===== config.mk =====
export PLATFORM = ihp-sg13g2
export DESIGN_NAME = crypt_result_serializer
export DESIGN_NICKNAME = d
export VERILOG_FILES = /design/src/rtl/crypt_result_serializer.sv
export SDC_FILE = /design/constraint.sdc
export NUM_CORES = 1
export LEC_CHECK = 0
export ABC_AREA = 1
export ABC_CLOCK_PERIOD_IN_PS = 4100
export BUFFER_PORTS_ARGS = -buffer_cell sg13g2_buf_2
export CAP_MARGIN = 25
export CORE_MARGIN = 17
export CORE_UTILIZATION = 55
export DETAILED_ROUTE_END_ITERATION = 16
export MAX_ROUTING_LAYER = Metal4
export PLACE_DENSITY = 0.8
export SLEW_MARGIN = 40
export SYNTH_ARGS = -nofsm -noshare
export SYNTH_HDL_FRONTEND = slang
export SYNTH_SLANG_ARGS = --single-unit

===== constraint.sdc =====
create_clock -name CLK -period 4.1 [get_ports CLK]
set_input_delay 0.41 -clock CLK [delete_from_list [all_inputs] [get_ports CLK]]
set_output_delay 0.41 -clock CLK [all_outputs]
set_load 0.1 [all_outputs]

===== src/rtl/crypt_result_serializer.sv =====
// crypt_result_serializer: counts the round-enable window,
// captures the final word and streams it out MSB lane first.
module crypt_result_serializer #(
  parameter int ROUNDS = 32,
  parameter int CNT_W  = 6
) (
  input  logic       CLK,
  input  logic       RST,
  input  logic       GLOBAL_EN,
  input  logic       EN_IN,
  input  logic [7:0] IN_1,
  input  logic [7:0] IN_2,
  input  logic [7:0] IN_3,
  input  logic [7:0] IN_4,
  input  logic       DREADY,
  output logic [7:0] DOUT,
  output logic       DVALID,
  output logic       DONE,
  output logic       BUSY,
  output logic       ERR
);

  typedef enum logic [1:0] {
    S_IDLE,
    S_RUN,
    S_SHIFT,
    S_DONE
  } state_t;

  localparam logic [CNT_W-1:0] CNT_MAX = '1;
  localparam logic [CNT_W-1:0] CNT_END =
    CNT_W'(ROUNDS);

  state_t           state;
  state_t           state_n;
  logic [CNT_W-1:0] rnd_cnt;
  logic [CNT_W-1:0] cnt_n;
  logic [1:0]       byte_idx;
  logic [1:0]       idx_n;
  logic [31:0]      word;
  logic [31:0]      word_n;
  logic [7:0]       dout_n;
  logic             dvalid_n;
  logic             done_n;
  logic             err_n;
  logic             en_d;
  logic             rise;

  function automatic logic [7:0] lane_sel(
    input logic [31:0] w,
    input logic [1:0]  idx
  );
    logic [7:0] r;
    unique case (idx)
      2'd0:    r = w[31:24];
      2'd1:    r = w[23:16];
      2'd2:    r = w[15:8];
      default: r = w[7:0];
    endcase
    return r;
  endfunction

  assign rise = EN_IN & ~en_d;
  assign BUSY = (state != S_IDLE);

  // Next-state and next-output decode.
  always_comb begin
    state_n  = state;
    cnt_n    = rnd_cnt;
    idx_n    = byte_idx;
    word_n   = word;
    dout_n   = DOUT;
    dvalid_n = DVALID;
    done_n   = 1'b0;
    err_n    = ERR;
    unique case (state)
      S_IDLE: begin
        if (rise && GLOBAL_EN) begin
          state_n = S_RUN;
          cnt_n   = CNT_W'(1);
          err_n   = 1'b0;
        end
      end
      S_RUN: begin
        if (!GLOBAL_EN) begin
          err_n   = 1'b1;
          state_n = S_IDLE;
        end else if (EN_IN) begin
          if (rnd_cnt != CNT_MAX)
            cnt_n = rnd_cnt + CNT_W'(1);
        end else begin
          word_n = {IN_1, IN_2, IN_3, IN_4};
          if (rnd_cnt == CNT_END) begin
            state_n  = S_SHIFT;
            idx_n    = 2'd0;
            dvalid_n = 1'b1;
            dout_n   = IN_1;
          end else begin
            err_n   = 1'b1;
            state_n = S_IDLE;
          end
        end
      end
      S_SHIFT: begin
        if (rise)
          err_n = 1'b1;
        if (DVALID && DREADY) begin
          if (byte_idx == 2'd3) begin
            dvalid_n = 1'b0;
            done_n   = 1'b1;
            state_n  = S_DONE;
          end else begin
            idx_n  = byte_idx + 2'd1;
            dout_n = lane_sel(word,
                              byte_idx + 2'd1);
          end
        end
      end
      S_DONE: begin
        state_n = S_IDLE;
      end
      default: begin
        state_n = S_IDLE;
      end
    endcase
  end

  // State and registered outputs.
  always_ff @(posedge CLK or posedge RST) begin
    if (RST) begin
      state    <= S_IDLE;
      rnd_cnt  <= '0;
      byte_idx <= 2'd0;
      word     <= 32'h0;
      en_d     <= 1'b0;
      DOUT     <= 8'h00;
      DVALID   <= 1'b0;
      DONE     <= 1'b0;
      ERR      <= 1'b0;
    end else begin
      state    <= state_n;
      rnd_cnt  <= cnt_n;
      byte_idx <= idx_n;
      word     <= word_n;
      en_d     <= EN_IN;
      DOUT     <= dout_n;
      DVALID   <= dvalid_n;
      DONE     <= done_n;
      ERR      <= err_n;
    end
  end

endmodule


======== Yosys cells after proc, flatten, opt, wreduce, memory -nomap -nowiden ========
Index checks and enable logic that the tools add are counted.
cells by class
  reductions and logical operators ........ 14
  add/sub/neg operators ................... 2
  equal/unequal tests ..................... 20
  muxes and demuxes ....................... 40
  bitwise operators ....................... 3
operators with widths
  kind                                           number
  two-way mux 8 bit                              5
  two-way mux 6 bit                              4
  case mux 8 bit (3 select lines)                1
  two-way mux 2 bit                              11
  inequality test 2 bit, second input constant   10
  case mux 8 bit (2 select lines)                1
  two-way mux 1 bit                              13
  case mux 6 bit (2 select lines)                1
  AND reduction 6 bit                            2
  AND reduction 5 bit                            2
  == test 2 bit, second input constant           4
  case mux 2 bit (4 select lines)                1
  adder 6 x 1 -> 6 bit, second input constant    1
  == test 6 bit, second input constant           1
  inequality test 3 bit, second input constant   2
  inequality test 6 bit, second input constant   1
  nonzero test 2 bit                             3
  == test 2 x 1 -> 1 bit, second input constant  2
  logical NOT 2 bit                              2
  case mux 2 bit (2 select lines)                1
  AND reduction 4 bit                            1
  case mux 1 bit (3 select lines)                1
  AND reduction 3 bit                            1
  nonzero test 3 bit                             1
  other kinds (5)                                7
word-level totals
  input port bits ......................... 37
  output and inout port bits .............. 12
  bits in registers ....................... 54

======== Longest topological paths before layout ========
Gate-level depths: netlist of run 1.
  depth in word-level cells ............... 6
  depth in mapped cells ................... 9
  mapped depth without buffers ............ 9

======== Least setup slack after synthesis of run 1 ========
No wires, ideal clock.
  kind .................................... flip-flop to flip-flop
  start ................................... register DVALID
  end ..................................... register DOUT[0]
  arrival ................................. 1045 ps
  path slack .............................. 2934 ps
  clock period less this slack ............ 1166 ps
  cell stages (with the launch flop) ...... 7
  path buffers ............................ 1
  required time ........................... 3980 ps
  cell sequence ........................... dfrbpq_1 -> nand2_1 -> nand2_1 -> nand3_1 -> buf_4 -> nand2_1 -> nand2_1
on the way
  cells in the longest elaborated chain, start to end .. 3
ends and longest elaborated chain
  element                          line  text
  from (decl)                      17    output logic DVALID,
  from (signal assigned)           147   DVALID <= dvalid_n;
  logical AND 1 bit                107   if (DVALID && DREADY) begin
  inequality test 2 bit (no line)  -
  AND reduction 6 bit (no line)    -
  to (signal assigned)             146   DOUT <= dout_n;
  to (decl)                        16    output logic [7:0] DOUT,
No other way between the ends.
A chain may end at the register's enable or synchronous reset.

======== Worst setup path in the final report of run 1 ========
  start ................................... register state[0]
  end ..................................... register word[8]
on the way
  cells in the longest elaborated chain, start to end .. 2
ends and longest elaborated chain
  element                        line  text
  from (decl)                    34    state_t state;
  from (signal assigned)         141   state <= state_n;
  == test 2 x 1 -> 1 bit         76    unique case (state)
  AND reduction 3 bit (no line)  -
  to (signal assigned)           144   word <= word_n;
  to (decl)                      40    logic [31:0] word;
No other way between the ends.

==> results of run 1 <==
==> sequential cells by signal (all words and copies together) (netlist names) <==
| name | count |
|---|---|
| word | 32 |
| DOUT | 8 |
| rnd_cnt | 6 |
| byte_idx | 2 |
| state | 2 |
| DONE | 1 |
| DVALID | 1 |
| ERR | 1 |
| en_d | 1 |
==> through the flow <==
stage / total power [mW] / cell area, um^2 / hold slack, ps
5_1_grt: 2.027 / 5572 / 269.0
2_1_floorplan: 1.581 / 4924 / 269.2
6_report: 1.915 / 5572 / 293.1
3_3_place_gp: 1.721 / 5431 / 281.7
3_5_place_dp: 1.740 / 5431 / 284.3
4_1_cts: 1.929 / 5572 / 282.0
==> synth_stat cells <==
cell	n
nand2_1	86
nor2_1	73
dfrbpq_1	54
inv_1	38
a21oi_1	25
nand3_1	14
mux2_1	10
nor2b_1	10
buf_1	7
nor3_1	5
nand2_2	4
o21ai_1	4
buf_4	2
inv_2	2
buf_2	1
nand2b_1	1
nor2b_2	1
nor3_2	1
nor4_1	1
xnor2_1	1
==> final timing paths <==
kind / from / endpoint / slack [ps] / depth (start not counted)
setup reg to reg: state[0] / word[8] / 2730 / 7
max in group asynchronous: RST / DOUT[0] / 2920 / 5
setup / recovery: state[0] / word[8] / 2730 / 7
hold / removal: EN_IN / en_d / 290 / 1
hold reg to reg: DOUT[7] / DOUT[7] / 290 / 2
min in group asynchronous: RST / word[15] / 440 / 2
==> worst reg2reg max path, stage delays in order (launching register included) <==
cell      delay [ps]
dfrbpq_1         240
nand2_2          150
nor2b_2           90
nand2_2          130
buf_1            160
buf_1            160
buf_1            160
mux2_1           160
==> logic make-up (layout without fill, tap and decap cells) <==
| family | count (synthesis) | in the layout |
|---|---|---|
| AND/OR/NAND/NOR | 196 | 196 |
| multiplexers | 10 | 10 |
| flip-flops | 54 | 54 |
| XOR/XNOR | 1 | 1 |
| AO/OA/AOI/OAI | 29 | 29 |
| buffers and inverters | 50 | 121 |
==> layer usage <==
metal   track usage (%)  vias to the layer above
Metal1                -                     1234
Metal2            18.67                      952
Metal3            10.96                       45
Metal4           0.2886                        0
Metal5                -                        -
==> area by class of cell <==
type	count	area share (%)
Sequential cell	54	47.48
Inverter	40	3.973
Clock buffer	9	2.345
Clock inverter	2	0.1954
Timing Repair Buffer	70	10.68
Multi-Input combinational cell	236	35.33
==> where the power goes <==
part / internal, mW / total [mW] / switching, mW
Sequential: 1.01 / 1.07 / 0.0627
Clock: 0.0824 / 0.191 / 0.109
Combinational: 0.211 / 0.654 / 0.443
==> out/metrics.csv, run 1 <==
metric,value,unit
status,"complete, no violations",
period_share,33.37,%
grt_pass1_wl,13310,um
min_path_type,in2reg,
crit_family,buffers and inverters,
start_util,57.70,%
cts_buffer_depth,2,
avgSynthCellArea,14.48,um^2
top_level_ports,49,
critPathKind,reg2reg,
seq_area,2645,um^2
synth_area_leader_cell,dfrbpq_1,
synth_area,4924,um^2
fmax,731.0,MHz
cp_num_buf_inv,3,
synthCells,340,
crit_path_cell_trace,nand2_2 -> nor2b_2 -> nand2_2 -> buf_1 -> buf_1 -> buf_1 -> mux2_1,
multiInputGateArea,1969,um^2
min_period,1368,ps
clkSinkCount,54,
insertion_delay,230,ps
cp.arrival,1490,ps
viasPerCell,5.428,
cts_root_buffer,buf_4,
post-route-util,65.28,%
ant_nets,0,
drive_above_1_share,15.82,%
port_buffers,48,
synth_xor_area_share,0.2948,%
die-area,16540,um^2
fin_ws,2732,ps
antenna_found_initial,0,
metal3_length,3491,um
synth_cell_types,20,
start_kind,flop,
fin_skew,4.581,ps
worst_pin_slew,268.0,ps
drt-initial-drc-count,105,
first_pass_iters,4,
path_clk_slew,50,ps
cp_common_cell,buf_1,
via_count,2231,
cts_buffers,9,
synthSimpleGateAreaFrac,30.66,%
synth_comb_area_leader,simple AND/OR/NAND/NOR gates,
core-area,8535,um^2
postRouteWirelength,8227,um
crit_slowest_cell,dfrbpq_1,
post-cts-setup-buffers,0,
tap_cells,0,
metal4_length,211,um
dp.cells,400,
mostFrequentLayoutCell,nand2_1,
drc_errors,0,
relSlewSlack,89.31,%
dpl_worst_slack,2585,ps
fill_cells,441,
first_global_vias,2215,
n_antenna_cell,0,
finalHoldViolations,0,
synth_compound_area_share,5.343,%
power.density,343.7,nW/um^2
area_delta_synth_final,13.15,%
syn-num-nets,377,
finalMaxSlewViolations,0,
die_h,128.6,um
place_hpwl,6565,um
nets,448,
setup_viol_count_final,0,
grt-ovfl-total,0,
ys_seq_elements,54,
cts_max_level,3,
final.setup.tns,0,ps
seq_area_frac_synth,53.72,%
max_cap_violations,0,
drt-metal2-wl,4523,um
grt_setup_unrepaired,false,
grtUsageTotal,10.07,%
hold_buffers,0,
vdd_drop_max,0.002388,V
final_cell_mix,"nand2_1, nor2_1, dfrbpq_1",
cp_data_required_time,4220,ps
synth_top_area_share,53.72,%
fin_cells,411,
cts_tree,done,
rows,24,
worstSetupEndpointType,flop,
top_layer_used,Metal4,
grt_max_degree,9,
path_max_fanout,7,
power.leakage,213.5,nW
wire_per_inst,20.02,um
cts_resized,0,
fp.dieW,128.6,um
synth_area_leaders,"dfrbpq_1, nand2_1, nor2_1",
worst_path_largest_cell_delay,240,ps
synth_mux_area_share,3.685,%
drv_fanout,0,
yosysWarnings,1,
gp_congestion,0.6308,
Note: power is estimated with default switching activity, not from simulation.
==> run 2, diff against run 1 <==
--- a/config.mk
+++ b/config.mk
@@ -5,15 +5,15 @@
 export SDC_FILE = /design/constraint.sdc
 export NUM_CORES = 1
 export LEC_CHECK = 0
-export ABC_AREA = 1
-export ABC_CLOCK_PERIOD_IN_PS = 4100
+export ABC_AREA = 0
+export ABC_CLOCK_PERIOD_IN_PS = 1100
 export BUFFER_PORTS_ARGS = -buffer_cell sg13g2_buf_2
 export CAP_MARGIN = 25
 export CORE_MARGIN = 17
-export CORE_UTILIZATION = 55
+export CORE_UTILIZATION = 50
 export DETAILED_ROUTE_END_ITERATION = 16
 export MAX_ROUTING_LAYER = Metal4
-export PLACE_DENSITY = 0.8
+export PLACE_DENSITY = 0.77
 export SLEW_MARGIN = 40
 export SYNTH_ARGS = -nofsm -noshare
 export SYNTH_HDL_FRONTEND = slang
==> constraint.sdc (replaced) <==
create_clock -name CLK -period 1.1 [get_ports CLK]
set_input_delay 0.11 -clock CLK [delete_from_list [all_inputs] [get_ports CLK]]
set_output_delay 0.11 -clock CLK [all_outputs]
set_load 0.1 [all_outputs]
==> run 2 against run 1 <==
Largest power group unchanged. Flip-flop and latch count stayed put. Critical endpoint is now DOUT[2]. Non-clock buffer count is 24 higher. Global-route usage is 0.37 points lower. Synthesized cell count is 33% lower.
==> out/metrics.csv, run 2 <==
metric,value,unit,change
synth_area,4708,um^2,-4.4%
finalMaxSlewViolations,0,,unchanged
rows,25,,+4.2%
first_global_vias,2150,,-2.9%
fill_cells,463,,+5.0%
hold_path_depth,2,,+1
r2r_slack,20,ps,-2710 ps
yosysWarnings,1,,unchanged
min_period,1081,ps,-287.2 ps
cts_max_level,3,,unchanged
status,"complete, no violations",,
ys_seq_elements,54,,unchanged
rr_worst_depth,5,,-2
min_path_type,in2reg,,
relSlewSlack,90.04,%,+0.72 points
synth_area_leader_cell,dfrbpq_1,,
drt-initial-drc-count,139,,+32%
yosys-top-cells-count,"mux2_1, dfrbpq_1, nand3_1",,
antenna_found_initial,0,,unchanged
finalHoldViolations,0,,unchanged
vdd_drop_max,0.01450,V,+510%
viasPerCell,6.274,,+16%
worstHoldStart,IN_2[4],,
fp.dieW,131.0,um,+1.9%
nets,360,,-20%
critPathKind,reg2reg,,
drv_fanout,0,,unchanged
synth_cell_types,25,,+25%
cp.arrival,1190,ps,-300 ps
whs_endpoint,word[20],,
ant_nets,0,,unchanged
power.density,1176,nW/um^2,+240%
via_count,2058,,-7.8%
top_level_ports,49,,unchanged
path_max_fanout,8,,+1
seq_area,2651,um^2,+0.21%
drive_above_1_share,24.39,%,+8.6 points
r2r_end,DOUT[2],,
grt-ovfl-total,0,,unchanged
p_total,6.721,mW,+250%
seq_area_frac_synth,56.19,%,+2.5 points
grt_setup_unrepaired,true,,
final_cell_mix,"mux2_1, buf_2, dfrbpq_1",,
cts_buffers,9,,unchanged
synth_top_area_share,56.19,%,+2.5 points
r2r-start,state[0],,
period_share,98.25,%,+65 points
synth.most_common_cell,mux2_1,,
n_antenna_cell,0,,unchanged
synth_area_leaders,"dfrbpq_1, mux2_1, nand3_1",,
max_cap_violations,0,,unchanged
hold_buffers,0,,unchanged
reg_top3,"word: 32 flops, DOUT: 8 flops, rnd_cnt: 6 flops",,
worstSetupEndpointType,flop,,
grt_max_degree,9,,unchanged
insertion_delay,230,ps,about the same
mostFrequentLayoutCell,mux2_1,,
drc_errors,0,,unchanged
wire_per_inst,26.56,um,+33%
port_buffers,48,,unchanged
start_util,51.64,%,-6.1 points
fin_skew,8.753,ps,+4.171 ps
start_kind,flop,,
worst_pin_slew,249.8,ps,-18.16 ps
cts_tree,done,,
cts_buffer_depth,2,,unchanged
die_h,131.0,um,+1.9%
largest_reg_flops,32,,unchanged
fmax,925.2,MHz,+27%
area_delta_synth_final,21.35,%,
place_hpwl,6748,um,+2.8%
cp_data_required_time,1210,ps,-3010 ps
multiInputGateArea,1950,um^2,-0.92%
clkSinkCount,54,,unchanged
gp_congestion,0.6227,,-1.3%
avgSynthCellArea,20.65,um^2,+43%
synthCells,228,,-33%
power.leakage,247.8,nW,+16%
final.setup.tns,0,ps,unchanged
setup_viol_count_final,0,,unchanged
first_pass_iters,4,,unchanged
tap_cells,0,,unchanged
grt_pass1_wl,13330,um,+0.22%
core-area,9117,um^2,+6.8%
cts_root_buffer,buf_4,,
grtUsageTotal,9.691,%,-0.37 points
syn-num-nets,265,,-30%
path_clk_slew,50,ps,about the same
postRouteWirelength,8711,um,+5.9%
die-area,17170,um^2,+3.8%
top_register,word,,
synthFlopType,dfrbpq_1,,
[run 2: report_power, final]
part	internal [mW]	switching [mW]
clock	0.358	0.416
sequential	3.70	0.288
combinational	0.817	1.15
[run 2: what timing repair did]
| action | in CTS | in global routing |
|---|---|---|
| pin swaps | 1 | 2 |
| setup endpoints to repair | 8 | 28 |
| resized for setup | 4 | 8 |
| setup buffers | 1 | 7 |
[run 2: cells by family (layout without fill, tap and decap cells)]
logic type	Yosys count	in the layout	share of synthesized area, %
mux	56	56	21.58
buf+inv	17	117	2.698
flops	54	54	56.19
compound gates	22	22	4.621
simple gates	79	79	14.91
[run 2: metal layers]
layer	wire, um	vias up	global-route usage [%]
Metal2	4532	925	17.52
Metal3	3796	76	10.91
Metal5	0	-	-
Metal1	-	1057	-
Metal4	382	0	0.2197
[run 2: worst max path at each step]
stage	end	start	cells past startpoint
after floorplan	DOUT[0]	state[0]	5
after global placement	DOUT[4]	rnd_cnt[1]	5
after detailed placement	DOUT[2]	rnd_cnt[1]	5
after CTS	DOUT[2]	state[1]	5
after global routing	DOUT[2]	state[0]	5
final	DOUT[2]	state[0]	5
[run 2: final cells by class]
class	instances	area share, %
multi-input combinational	157	34.14
timing repair buffer	94	15.66
sequential	54	46.40
clock inverter	2	0.1905
clock buffer	14	2.922
inverter	7	0.6986
[run 2: worst max-delay path, stage by stage, from the launching register on]
cell	delay, ps
dfrbpq_2	210
nor2b_2	110
nand3_1	100
a221oi_1	240
buf_8	150
mux2_1	160
[run 2: stage by stage]
step	hold WS (ps)	setup WS (ps)	instance area, um^2	utilization [%]	std cells
global route	33.88	-81.01	5714	62.67	328
global placement	298.1	14.11	5429	59.54	305
CTS	51.51	17.93	5636	61.81	322
finish	62.63	19.20	5714	62.67	328
detailed placement	299.4	-4.397	5429	59.54	305
floorplan	142.2	1.696	4714	-	228
==> run 3, diff against run 2 <==
--- a/config.mk
+++ b/config.mk
@@ -11,6 +11,7 @@
 export CAP_MARGIN = 25
 export CORE_MARGIN = 17
 export CORE_UTILIZATION = 50
+export CTS_BUF_LIST = sg13g2_buf_4 sg13g2_buf_8 sg13g2_buf_16
 export DETAILED_ROUTE_END_ITERATION = 16
 export MAX_ROUTING_LAYER = Metal4
 export PLACE_DENSITY = 0.77
==> run 3 against run 2 <==
Die area did not move. Sequential share of layout area grew 0.057 points. Global-route usage is essentially flat. Routed wire length is essentially flat. Utilization shrank 0.12 points. Critical endpoint unchanged.
==> out/metrics.csv, run 3 (synthesis gave the netlist of run 2 again) <==
metric,value,unit,change
status,"complete, no violations",,
fmax,925.5,MHz,about the same
startpoint,state[0],,
largest_reg_flops,32,,unchanged
rr_worst_depth,5,,unchanged
grt_setup_unrepaired,true,,
place_area,5429,um^2,unchanged
postRouteWirelength,8703,um,about the same
period_share,98.23,%,about the same
wire_per_inst,26.53,um,about the same
rows,25,,unchanged
cp.arrival,1190,ps,about the same
start_kind,flop,,
drv_fanout,0,,unchanged
relSlewSlack,89.54,%,-0.49 points
grt_pass1_wl,13360,um,+0.16%
power.density,1173,nW/um^2,-0.28%
vdd_drop_max,0.01454,V,+0.27%
power.switching,1.856,mW,+0.32%
fp.dieW,131.0,um,unchanged
worstHoldStart,IN_2[4],,
swShare,27.75,%,+0.22 points
area_delta_synth_final,21.12,%,
finalMaxSlewViolations,0,,unchanged
start_util,51.64,%,unchanged
final_cell_mix,"mux2_1, buf_2, dfrbpq_1",,
cts_root_buffer,buf_4,,
port_buffers,48,,unchanged
critPathKind,reg2reg,,
antenna_found_initial,0,,unchanged
clkSinkCount,54,,unchanged
core-area,9117,um^2,unchanged
max_cap_violations,0,,unchanged
via_count,2042,,-0.78%
hold_buffers,0,,unchanged
drc_errors,0,,unchanged
nets,360,,unchanged
path_clk_slew,50,ps,about the same
tap_cells,0,,unchanged
worst_pin_slew,262.2,ps,+12.35 ps
cp_data_required_time,1210,ps,about the same
die-area,17170,um^2,unchanged
internal_power,4.833,mW,-0.77%
fin_skew,8.733,ps,-0.01945 ps
grt_max_degree,9,,unchanged
first_pass_iters,4,,unchanged
ant_nets,0,,unchanged
cts_buffers,9,,unchanged
hold_path_depth,2,,unchanged
cts_max_level,3,,unchanged
viasPerCell,6.226,,-0.78%
setup_viol_count_final,0,,unchanged
power_frac_seq,59.6,%,+0.3 points
worstSetupEndpointType,flop,,
finalHoldViolations,0,,unchanged
gp_congestion,0.6227,,unchanged
crit_family,compound AO/OA/AOI/OAI gates,,
fill_cells,463,,unchanged
power.leakage,248.3,nW,+0.19%
insertion_delay,230,ps,about the same
cts_tree,done,,
first_global_vias,2147,,-0.14%
grtUsageTotal,9.699,%,about the same
min_period,1080,ps,-0.3220 ps
worst_path_largest_cell_delay,240,ps,about the same
reg_top3,"word: 32 flops, DOUT: 8 flops, rnd_cnt: 6 flops",,
place_hpwl,6748,um,unchanged
cp_num_buf_inv,1,,unchanged
r2r-start,state[0],,
post-route-util,62.55,%,-0.12 points
mostFrequentLayoutCell,mux2_1,,
crit_path_cell_trace,nor2b_2 -> nand3_1 -> a221oi_1 -> buf_8 -> mux2_1,,
worst-path-stages,5,,unchanged
drt-initial-drc-count,126,,-9.4%
drive_above_1_share,24.09,%,-0.30 points
p_clk_share,11.1,%,-0.4 points
multiInputGateArea,1950,um^2,unchanged
top_level_ports,49,,unchanged
crit_slowest_cell,a221oi_1,,
path_max_fanout,8,,unchanged
die_h,131.0,um,unchanged
n_antenna_cell,0,,unchanged
pwr-share-comb,29.3,%,about the same
fin_area,5703,um^2,-0.19%
cts_buffer_depth,2,,unchanged
seq_area,2649,um^2,about the same
top_register,word,,
grt-ovfl-total,0,,unchanged
min_path_type,in2reg,,
-- run 3: changes by cell type in the layout (fill, tap and decap cells not counted), sizes merged --
cell | previous run | this run
buf | 108 | 103
inv | 9 | 14
-- run 3: final cells by class --
| cell class | count | area share [%] |
|---|---|---|
| Multi-Input combinational cell | 157 | 34.20 |
| Clock buffer | 9 | 2.291 |
| Inverter | 7 | 0.7000 |
| Clock inverter | 7 | 0.6682 |
| Timing Repair Buffer | 94 | 15.69 |
| Sequential cell | 54 | 46.45 |
-- run 3: metrics by stage --
step / hold WS (ps) / setup WS [ps] / total power, mW / TNS, ps / instances
after CTS: 50.83 / 17.93 / 6.700 / 0 / 322
final: 61.50 / 19.52 / 6.689 / 0 / 328
after detailed placement: 299.4 / -4.397 / 5.955 / -4.754 / 305
after global placement: 298.1 / 14.11 / 5.895 / 0 / 305
after global routing: 32.92 / -87.69 / 6.961 / -1004 / 328
after floorplan: 142.2 / 1.696 / 5.442 / 0 / 228
-- run 3: path summary, 6_finish.rpt --
kind	slack (ps)	endpoint
max	20	DOUT[2]
min	60	word[20]
max reg2reg	20	DOUT[2]
min reg2reg	320	word[21]
max in group asynchronous	590	word[15]
min in group asynchronous	130	word[22]
-- run 3: repair_timing --
action                     CTS  global route
resized for setup            4             7
setup endpoints to repair    8            28
setup buffers                1             7
gates cloned                 0             0
pin swaps                    1             2
-- run 3: power groups by stage --
stage | combinational, mW | clock, mW | sequential [mW]
detailed placement | 1.94 | 0 | 4.02
global placement | 1.89 | 0 | 4.00
finish | 1.96 | 0.742 | 3.99
CTS | 1.95 | 0.758 | 3.99
global route | 2.09 | 0.827 | 4.05
floorplan | 0.898 | 0 | 4.54
-- run 3: routing by layer --
layer	track usage, %	up-vias	wire length [um]
Metal5	-	-	0
Metal4	0.2197	0	365
Metal3	10.91	71	3799
Metal2	17.55	918	4538
Metal1	-	1053	-
-- run 3: worst register-to-register path, stage by stage (launching register included) --
cell      delay (ps)
dfrbpq_2         210
nor2b_2          110
nand3_1          100
a221oi_1         240
buf_8            150
mux2_1           160
